### src/rtl/store.sv
// RV32I store unit: forms the effective address, lane-aligns the store data and
// issues one valid/ready write to data memory, reporting completion or an error.
module store #(
  parameter int unsigned TIMEOUT_CYCLES = 16
) (
  input  logic        clock,
  input  logic        reset_n,
  input  logic        store_enable,
  input  logic [2:0]  funct3,
  input  logic [31:0] rs1_value,
  input  logic [31:0] rs2_value,
  input  logic [31:0] immediate12,
  output logic [31:0] memory_write_address,
  output logic [31:0] memory_write_data,
  output logic [3:0]  memory_write_strobe,
  output logic        memory_write_valid,
  input  logic        memory_write_ready,
  output logic        store_busy,
  output logic        store_done,
  output logic        store_error,
  output logic [1:0]  store_error_code
);

  localparam logic [1:0] S_IDLE = 2'd0;
  localparam logic [1:0] S_REQ  = 2'd1;
  localparam logic [1:0] S_DONE = 2'd2;
  localparam logic [1:0] S_ERR  = 2'd3;

  localparam logic [2:0] F3_SB = 3'h0;
  localparam logic [2:0] F3_SH = 3'h1;
  localparam logic [2:0] F3_SW = 3'h2;

  localparam logic [1:0] ERR_MISALIGNED = 2'b01;
  localparam logic [1:0] ERR_FUNCT3     = 2'b10;
  localparam logic [1:0] ERR_TIMEOUT    = 2'b11;

  localparam logic [7:0] WAIT_LAST = 8'(TIMEOUT_CYCLES - 1);

  logic [1:0]  state;
  logic [7:0]  wait_count;
  logic [31:0] ea;
  logic [1:0]  off;
  logic [3:0]  lane_strobe;
  logic [31:0] lane_data;
  logic        illegal_funct3;
  logic        misaligned;

  assign ea         = rs1_value + immediate12;
  assign off        = ea[1:0];
  assign store_busy = (state != S_IDLE);

  always_comb begin
    lane_strobe    = 4'b0000;
    lane_data      = rs2_value;
    illegal_funct3 = 1'b0;
    misaligned     = 1'b0;
    case (funct3)
      F3_SB: begin
        lane_strobe = 4'b0001 << off;
        lane_data   = {4{rs2_value[7:0]}};
      end
      F3_SH: begin
        lane_strobe = 4'b0011 << off;
        lane_data   = {2{rs2_value[15:0]}};
        misaligned  = off[0];
      end
      F3_SW: begin
        lane_strobe = 4'b1111;
        lane_data   = rs2_value;
        misaligned  = (off != 2'b00);
      end
      default: illegal_funct3 = 1'b1;
    endcase
  end

  // Handshake: memory_write_valid rises with the request and stays high, with
  // address/data/strobe frozen, until the first edge where memory_write_ready
  // is also high; that edge is the transfer and drops valid.
  always_ff @(posedge clock) begin
    if (!reset_n) begin
      state                <= S_IDLE;
      wait_count           <= 8'd0;
      memory_write_address <= 32'd0;
      memory_write_data    <= 32'd0;
      memory_write_strobe  <= 4'd0;
      memory_write_valid   <= 1'b0;
      store_done           <= 1'b0;
      store_error          <= 1'b0;
      store_error_code     <= 2'b00;
    end else begin
      store_done       <= 1'b0;
      store_error      <= 1'b0;
      store_error_code <= 2'b00;
      case (state)
        S_IDLE: begin
          if (store_enable) begin
            if (illegal_funct3) begin
              state            <= S_ERR;
              store_error      <= 1'b1;
              store_error_code <= ERR_FUNCT3;
            end else if (misaligned) begin
              state            <= S_ERR;
              store_error      <= 1'b1;
              store_error_code <= ERR_MISALIGNED;
            end else begin
              state                <= S_REQ;
              wait_count           <= 8'd0;
              memory_write_address <= {ea[31:2], 2'b00};
              memory_write_data    <= lane_data;
              memory_write_strobe  <= lane_strobe;
              memory_write_valid   <= 1'b1;
            end
          end
        end
        S_REQ: begin
          // Ready is checked first so a transfer on the expiring edge still completes.
          if (memory_write_ready) begin
            memory_write_valid <= 1'b0;
            state              <= S_DONE;
            store_done         <= 1'b1;
          end else if (wait_count == WAIT_LAST) begin
            memory_write_valid <= 1'b0;
            state              <= S_ERR;
            store_error        <= 1'b1;
            store_error_code   <= ERR_TIMEOUT;
          end else begin
            wait_count <= wait_count + 8'd1;
          end
        end
        S_DONE:  state <= S_IDLE;
        S_ERR:   state <= S_IDLE;
        default: state <= S_IDLE;
      endcase
    end
  end

endmodule

### config.mk
export PLATFORM = ihp-sg13g2
export DESIGN_NAME = store
export DESIGN_NICKNAME = d
export VERILOG_FILES = /design/src/rtl/store.sv
export SDC_FILE = /design/constraint.sdc
export NUM_CORES = 1
export LEC_CHECK = 0
export BUFFER_PORTS_ARGS = -buffer_cell sg13g2_buf_2
export CORE_ASPECT_RATIO = 1.75
export CORE_UTILIZATION = 30
export DETAILED_ROUTE_END_ITERATION = 8
export GPL_TIMING_DRIVEN = 0
export PLACE_DENSITY = 0.55
export RECOVER_POWER = 25
export SYNTH_ARGS = -nofsm -noshare
export SYNTH_HDL_FRONTEND = slang
export SYNTH_SLANG_ARGS = --single-unit
export TNS_END_PERCENT = 10
### constraint.sdc
create_clock -name clock -period 4.47 [get_ports clock]
set_input_delay 0.447 -clock clock [delete_from_list [all_inputs] [get_ports clock]]
set_output_delay 0.447 -clock clock [all_outputs]
set_load 0.05 [all_outputs]
==> results of run 1 <==
==> power by group <==
group / internal, mW / switching (mW)
sequential: 1.02 / 0.00843
combinational: 0.131 / 0.219
clock: 0.546 / 0.268
total: 1.70 / 0.496
==> worst reg2reg max path: stages (launching register included) <==
cell and delay (ns):
dfrbpq_1 0.17, buf_1 0.13, nor2_1 0.08, nand2_1 0.06, or2_1 0.07, buf_1 0.09, buf_2 0.10, buf_1 0.16
buf_2 0.14, buf_1 0.21, buf_1 0.18, buf_1 0.21, nand2_1 0.10, a21oi_1 0.07
==> path summary, 6_finish.rpt <==
kind / start / to / slack [ns]
hold reg to reg: memory_write_address[30]$_SDFFE_PN0P_ / memory_write_address[30]$_SDFFE_PN0P_ / 0.29
setup / recovery: immediate12[1] / memory_write_address[5]$_SDFFE_PN0P_ / 2.06
setup reg to reg: state[0]$_SDFFE_PN0P_ / memory_write_address[5]$_SDFFE_PN0P_ / 2.56
hold / removal: memory_write_address[30]$_SDFFE_PN0P_ / memory_write_address[30]$_SDFFE_PN0P_ / 0.29
==> layout make-up <==
cell class	instances	area (um^2)	area share
buffer	44	403	0.0308
clock buffer	17	749	0.0574
clock inverter	15	81.6	0.00625
inverter	26	142	0.0108
multi-input combinational	562	5460	0.418
sequential	81	3970	0.304
tie	83	602	0.0461
timing repair buffer	195	1650	0.127
==> synthesized netlist by cell type (3+ instances only) <==
master,number
buf_8,4
inv_1,26
a221oi_1,10
o21ai_1,54
mux2_1,19
a21o_1,11
nand3_1,27
xnor2_1,43
dfrbpq_1,81
and4_1,3
nand4_1,3
buf_1,36
nor4_1,5
xor2_1,17
nor2_1,103
a21oi_1,64
nand2b_1,24
and3_1,8
nand2_1,94
and2_1,10
nor3_1,35
a21oi_2,3
a22oi_1,5
or2_1,10
nand3b_1,3
nor2b_1,5
==> layout by cell type, fill, tap and decap left out, drive strengths merged <==
cell type / instances
and4: 3
inv: 41
and2: 11
or2: 10
nand4: 3
nand2: 95
tiehi: 81
nor4: 6
a21oi: 67
buf: 256
a21o: 12
or4: 1
mux2: 19
xor2: 17
nand3b: 3
tielo: 2
nor2: 103
o21ai: 54
xnor2: 43
a221oi: 10
nand2b: 24
and3: 8
nor3: 35
a22oi: 5
dfrbpq: 81
nor2b: 5
or3: 1
nand3: 27
==> registers in the layout, summed over array words and instances (netlist names) <==
signal                flops
store_error_code          2
memory_write_valid        1
state                     2
memory_write_data        32
memory_write_address     30
store_done                1
memory_write_strobe       4
wait_count                8
store_error               1
==> kinds of logic (layout without fill, tap and decap cells) <==
| family | Yosys count | after routing | share of synthesized area |
|---|---|---|---|
| AO/OA/AOI/OAI | 148 | 148 | 0.147 |
| XOR/XNOR | 60 | 60 | 0.0872 |
| buffers and inverters | 70 | 297 | 0.0545 |
| flip-flops | 81 | 81 | 0.397 |
| multiplexers | 19 | 19 | 0.0345 |
| other | 2 | 83 | 0.00145 |
| AND/OR/NAND/NOR | 335 | 335 | 0.278 |
==> per-layer routing <==
metal / share of wire / vias to the layer above / GRT usage
Metal3: 0.40 / 79 / 0.111
Metal4: 0.017 / 0 / 0.00132
Metal2: 0.59 / 2551 / 0.225
Metal1: - / 2985 / -
Metal5: 0 / - / 0
==> metrics, run 1 <==
Setup crit end kind=flip-flop; TNS Setup=0 ns; # Taps=0; pre-CTS setup slack=about 1.7 ns; worst reg2reg path depth=13; DRT Metal2 WL=~17 mm; Placeable Area=approximately 0.033 mm^2; Placer Congestion=around 0.54; clock-pin slew on the worst setup and hold paths=about 0.030 ns; CTS Sinks=between 80 and 90; largest net degree at the start of global routing=17; Req. time, crit path=4.64 ns; Metal3 WL=11.3 mm; Crit. path cell count=16; PortBufs=between 150 and 200; Synth top area share=0.397; worst slew pin tran=about 0.43 ns; Cells after Synth=715; starting density of the core=0.306; post-CTS resize count=0; Cell Area, Synth=between 0.009 and 0.01 mm^2; WHS Path Cells=2; worst skew pair latency=about 0.30 ns; initial antenna violation count=0; Synth Flop Type=dfrbpq_1; post-layout min period=between 2 and 2.5 ns; Pre-antenna DRT Iters=4; Most common cell on crit path=buf_1; worst hold slack=about 0.29 ns; via count=5,615; Congestion Overflow GR=0; RSZ-0062 raised after global routing=false; Post-DP HPWL=24.1 mm; FILL cells=~2,200; IO Count=~180; antenna cells=0; area delta synth->final=30.8%; DRC=0; Crit Path Max Fanout=8; vias in the first global route=~5,600; Max Cap Violations=0; CTS tree=built; synthesized flop and latch total=81; H-tree Lvls=4; CP Cell Sequence=buf_2 -> xnor2_1 -> xnor2_1 -> nand2b_1 -> o21ai_1 -> nand2b_1 -> or2_1 -> buf_1 -> buf_2 -> buf_1 -> buf_2 -> buf_1 -> buf_1 -> buf_1 -> nand2_1 -> a21oi_1; clock buffer depth=2; Post-CTS Hold Buffers=0; worst path bufs/invs=8; total power=roughly 2.2 mW; # Post-CTS Setup Buffers=0; post-route insts no fill=1,023; Peak Freq=just over 0.4 GHz; nets=between 1,000 and 1,500; first-pass GRT wire length=41.8 mm; cts bufs inserted=17; CP top delay family=buffers and inverters; Die ar.=between 0.04 and 0.05 mm^2; Slew headroom=0.827; status=finished with violations; CP Launch Type=primary input; Post-DP Area=around 0.012 mm^2; failing checks=max-fanout violations; CP Class=in2reg; share of layout cells above drive strength 1=0.160; CP Data Arrival Time=2.58 ns; Final WS setup=slightly above 2 ns; pins over their fanout limit=1; area leader, netlist=dfrbpq_1; register area share after synthesis=0.397; DRT Wirelength=approximately 29 mm; Clock Skew=0.00347 ns; WL per Instance=approximately 28 um; fin area=between 0.01 and 0.015 mm^2; Fin. Hold Viols=0; Mean Syn Cell Area=approximately 14 um^2; routed vias/inst=around 5.5; final setup fails=0; Initial DRC Count=~300; VDD IR max=roughly 3400 uV; die width=173 um; Pwr Density=between 150 and 200 mW/mm^2; slowest cell on the critical path=xnor2_1; # rows=63; Detail Route Antenna Nets=0; Slew Limit Fails=0; synth top area cells=dfrbpq_1 (40%), nor2_1 (7.5%), nand2_1 (6.8%), xnor2_1 (6.2%), a21oi_1 (5.8%); GRT Util Overall=0.0809; Static Leak=1270 nW; Hold Path Class=reg2reg; Die Y=~280 um; clock root cell=buf_8; Synth warnings=1; Distinct cells, synth=36; max incr delay on CP=between 0.2 and 0.3 ns; Tcrit/Tclk final=0.540; DR WL Metal4=just under 500 um; Placed Cells=991; final core utilization=0.400
Power figures use the tool's default switching activity.
==> run 2: changes to the inputs <==
--- a/config.mk
+++ b/config.mk
@@ -5,12 +5,13 @@
 export SDC_FILE = /design/constraint.sdc
 export NUM_CORES = 1
 export LEC_CHECK = 0
+export ABC_AREA = 1
 export BUFFER_PORTS_ARGS = -buffer_cell sg13g2_buf_2
 export CORE_ASPECT_RATIO = 1.75
 export CORE_UTILIZATION = 30
 export DETAILED_ROUTE_END_ITERATION = 8
 export GPL_TIMING_DRIVEN = 0
-export PLACE_DENSITY = 0.55
+export PLACE_DENSITY = 0.56
 export RECOVER_POWER = 25
 export SYNTH_ARGS = -nofsm -noshare
 export SYNTH_HDL_FRONTEND = slang
==> constraint.sdc (replaced) <==
create_clock -name clock -period 2.5 [get_ports clock]
set_input_delay 0.25 -clock clock [delete_from_list [all_inputs] [get_ports clock]]
set_output_delay 0.25 -clock clock [all_outputs]
set_load 0.05 [all_outputs]
==> metrics, run 2 <==
post-layout min period=roughly 2.3 ns; Clock Skew=0.00931 ns (+0.00584 ns); Detail Route Antenna Nets=0 (unchanged); via count=4,841 (-14%); post-synthesis compound-gate area fraction=0.168 (+0.0211); clock root cell=buf_8; Most common cell on crit path=nand2_2; antenna cells=0 (unchanged); synth top area cells=dfrbpq_1 (44%), nand2_1 (11%), o21ai_1 (7.2%), a21oi_1 (5.7%), inv_1 (4.8%); worst skew pair latency=0.30 ns (about the same); area leader, netlist=dfrbpq_1; vias in the first global route=5,021 (-10%); flop2flop setup slack=0.77 ns (-1.79 ns); WHS Path Cells=3 (+1); RSZ-0062 raised after global routing=true; Slew Limit Fails=0 (unchanged); largest reg by FF count=memory_write_data; Congestion Overflow GR=0 (unchanged); Cell Int Power=3.01 mW (+77%); Hold Path Class=in2reg; WL per Instance=23.4 um (-16%); post-route insts no fill=979 (-4.3%); worst slew pin tran=0.275 ns (-0.158 ns); worst path bufs/invs=1 (-7); Clk network pwr share=0.372 (about the same); # Taps=0 (unchanged); Synth warnings=1 (unchanged); Mean Syn Cell Area=13.5 um^2 (-3.7%); Post-CTS Hold Buffers=0 (unchanged); Post-DP HPWL=19.4 mm (-20%); Setup crit end kind=flip-flop; largest family of logic cells by synthesized area=simple AND/OR/NAND/NOR gates; Synth top area share=0.445 (+0.0476); total power=3.85 mW (+76%); Initial DRC Count=200 (-32%); CTS tree=built; leading registers by flop count=memory_write_data x32, memory_write_address x30, wait_count x8; Comb pwr share=0.145 (-0.015); CP Data Arrival Time=2.51 ns (-0.07 ns); Reg power frac=0.483 (+0.014); max incr delay on CP=0.17 ns (-0.08 ns); post-synthesis mux area share=0 (-0.0345); failing checks=max-fanout violations; Commonest cells post-synth=nand2_1 (137), dfrbpq_1 (81), inv_1 (79), o21ai_1 (71), nor2_1 (58); routed vias/inst=4.94 (-9.9%); most frequent cell after synthesis=nand2_1; sw frac=0.218 (-0.00800); area delta synth->final=35.9%; Slew headroom=0.890 (+0.0629); CP Launch Type=primary input; Max Cap Violations=0 (unchanged); Placed Cells=938 (-5.3%); P_sw=839 uW (+69%); status=finished with violations; final setup fails=0 (unchanged); CP Class=in2reg; Pwr Density=318 mW/mm^2 (+89%); CTS Sinks=81 (unchanged); Crit Path Max Fanout=3 (-5); Fin. Hold Viols=0 (unchanged); Peak Freq=between 0.4 and 0.5 GHz; Req. time, crit path=2.67 ns (-1.97 ns); cts bufs inserted=17 (unchanged); starting density of the core=0.307 (+0.00193); largest net degree at the start of global routing=17 (unchanged); IO Count=177 (unchanged); nets=1,069 (-4.0%); worst reg2reg path depth=13 (unchanged); Synth Flop Type=dfrbpq_1; CP top delay family=simple AND/OR/NAND/NOR gates; clock buffer depth=2 (unchanged); synthesized flop and latch total=81 (unchanged); Tcrit/Tclk final=0.934; DRT Wirelength=22.9 mm (-20%); Cells after Synth=663 (-7.3%); first-pass GRT wire length=34.0 mm (-19%); leading cell types in the layout, fill and taps excluded=buf_2 (138), nand2_1 (136), inv_1 (93), buf_1 (86); Placer Congestion=0.529 (-2.5%); Cell Area, Synth=0.00892 mm^2 (-11%); most common cell after layout, fill and taps aside=buf_2; die width=165 um (-4.4%); H-tree Lvls=4 (unchanged); Crit. path cell count=33 (+17); GRT Util Overall=0.0716 (-0.00924); Distinct cells, synth=28 (-22%); Pre-antenna DRT Iters=4 (unchanged); # rows=59 (-6.3%); Die Y=263 um (-4.8%); Die ar.=0.0435 mm^2 (-9.0%); register area share after synthesis=0.445 (+0.0476); xor/xnor cell area share of the yosys netlist=0.0472 (-0.0400); initial antenna violation count=0 (unchanged); DRC=0 (unchanged); Static Leak=1100 nW (-14%); simple-gate share of the synthesized area=0.271 (-0.00675); PortBufs=173 (+3.0%); share of layout cells above drive strength 1=0.213 (+0.0532); slowest cell on the critical path=o21ai_1; max reg flops=32 (unchanged); pins over their fanout limit=1 (unchanged); Placeable Area=0.0290 mm^2 (-11%); clock-pin slew on the worst setup and hold paths=0.03 ns (about the same); VDD IR max=6690 uV (+97%)
## run 2: changes by cell type in the layout (fill, tap and decap cells not counted), sizes merged, moves of 9 or more
cell,before,now
a21oi,67,57
mux2,19,0
inv,41,94
nand2,95,175
nand2b,24,8
xnor2,43,11
nor2,103,59
nand3,27,17
and2,11,2
buf,256,243
nor3,35,5
o21ai,54,71
## run 2: worst paths after layout
kind	from	endpoint
max	rs1_value[0]	memory_write_address[30]$_SDFFE_PN0P_
min	rs2_value[2]	memory_write_data[2]$_SDFFE_PN0P_
max reg2reg	state[0]$_SDFFE_PN0P_	memory_write_data[4]$_SDFFE_PN0P_
min reg2reg	memory_write_data[26]$_SDFFE_PN0P_	memory_write_data[26]$_SDFFE_PN0P_
## run 2: through the flow
step / cell area, um^2 / hold slack, ns / worst slack [ns] / util / TNS (ns)
floorplan: 9510 / 0.265 / 0.287 / - / 0
global placement: 11100 / 0.277 / -0.201 / 0.382 / -1.56
detailed placement: 11200 / 0.280 / -0.357 / 0.387 / -7.32
CTS: 12100 / 0.120 / 0.0477 / 0.416 / 0
global route: 12100 / 0.120 / -0.0794 / 0.418 / -0.217
finish: 12100 / 0.144 / 0.166 / 0.418 / 0
## run 2: final cells by class
| cell class | instances | area [um^2] |
|---|---|---|
| fillers | 1932 | 16900 |
| multi-input cells | 478 | 4350 |
| flip-flops and latches | 81 | 3970 |
| repair buffers | 203 | 1780 |
| clock buffers | 17 | 749 |
| tie cells | 83 | 602 |
| inverters | 79 | 432 |
| plain buffers | 23 | 169 |
| clock inverters | 15 | 81.6 |
## run 2: power groups by stage
stage                     clock network, mW  logic, mW  registers [mW]
after global placement                    0      0.547            1.88
after global routing                   1.53      0.621            1.86
after floorplan                           0      0.267            1.97
after CTS                              1.47      0.562            1.86
final                                  1.43      0.559            1.86
after detailed placement                  0      0.560            1.88
## run 2: layer usage
metal | GRT usage | wire, um | up-vias
Metal1 | - | - | 2733
Metal2 | 0.181 | 12100 | 2073
Metal3 | 0.112 | 10200 | 35
Metal4 | 0 | 540 | 0
Metal5 | 0 | 0 | -
## run 2: worst register-to-register path, delay by kind of cell (launching register included)
kind                   cells  stage delay [ns]
and+or+nand+nor            4             0.39
DFF                        1             0.17
buffers and inverters      8             0.92
AOI/OAI and AO/OA          1             0.11
## run 2: cell families (layout without fill, tap and decap cells)
kind of cell              after synthesis  count (layout)
buffers and inverters                 102             337
AOI/OAI and AO/OA                     154             154
xor gates and xnor gates               29              29
other                                   2              83
and+or+nand+nor                       295             295
DFF                                    81              81
## run 2: repair_timing
item	in CTS	in global routing
gates cloned	0	0
pin swaps	0	7
endpoints found under the setup margin	3	30
resized for setup	1	7
setup buffers	0	9
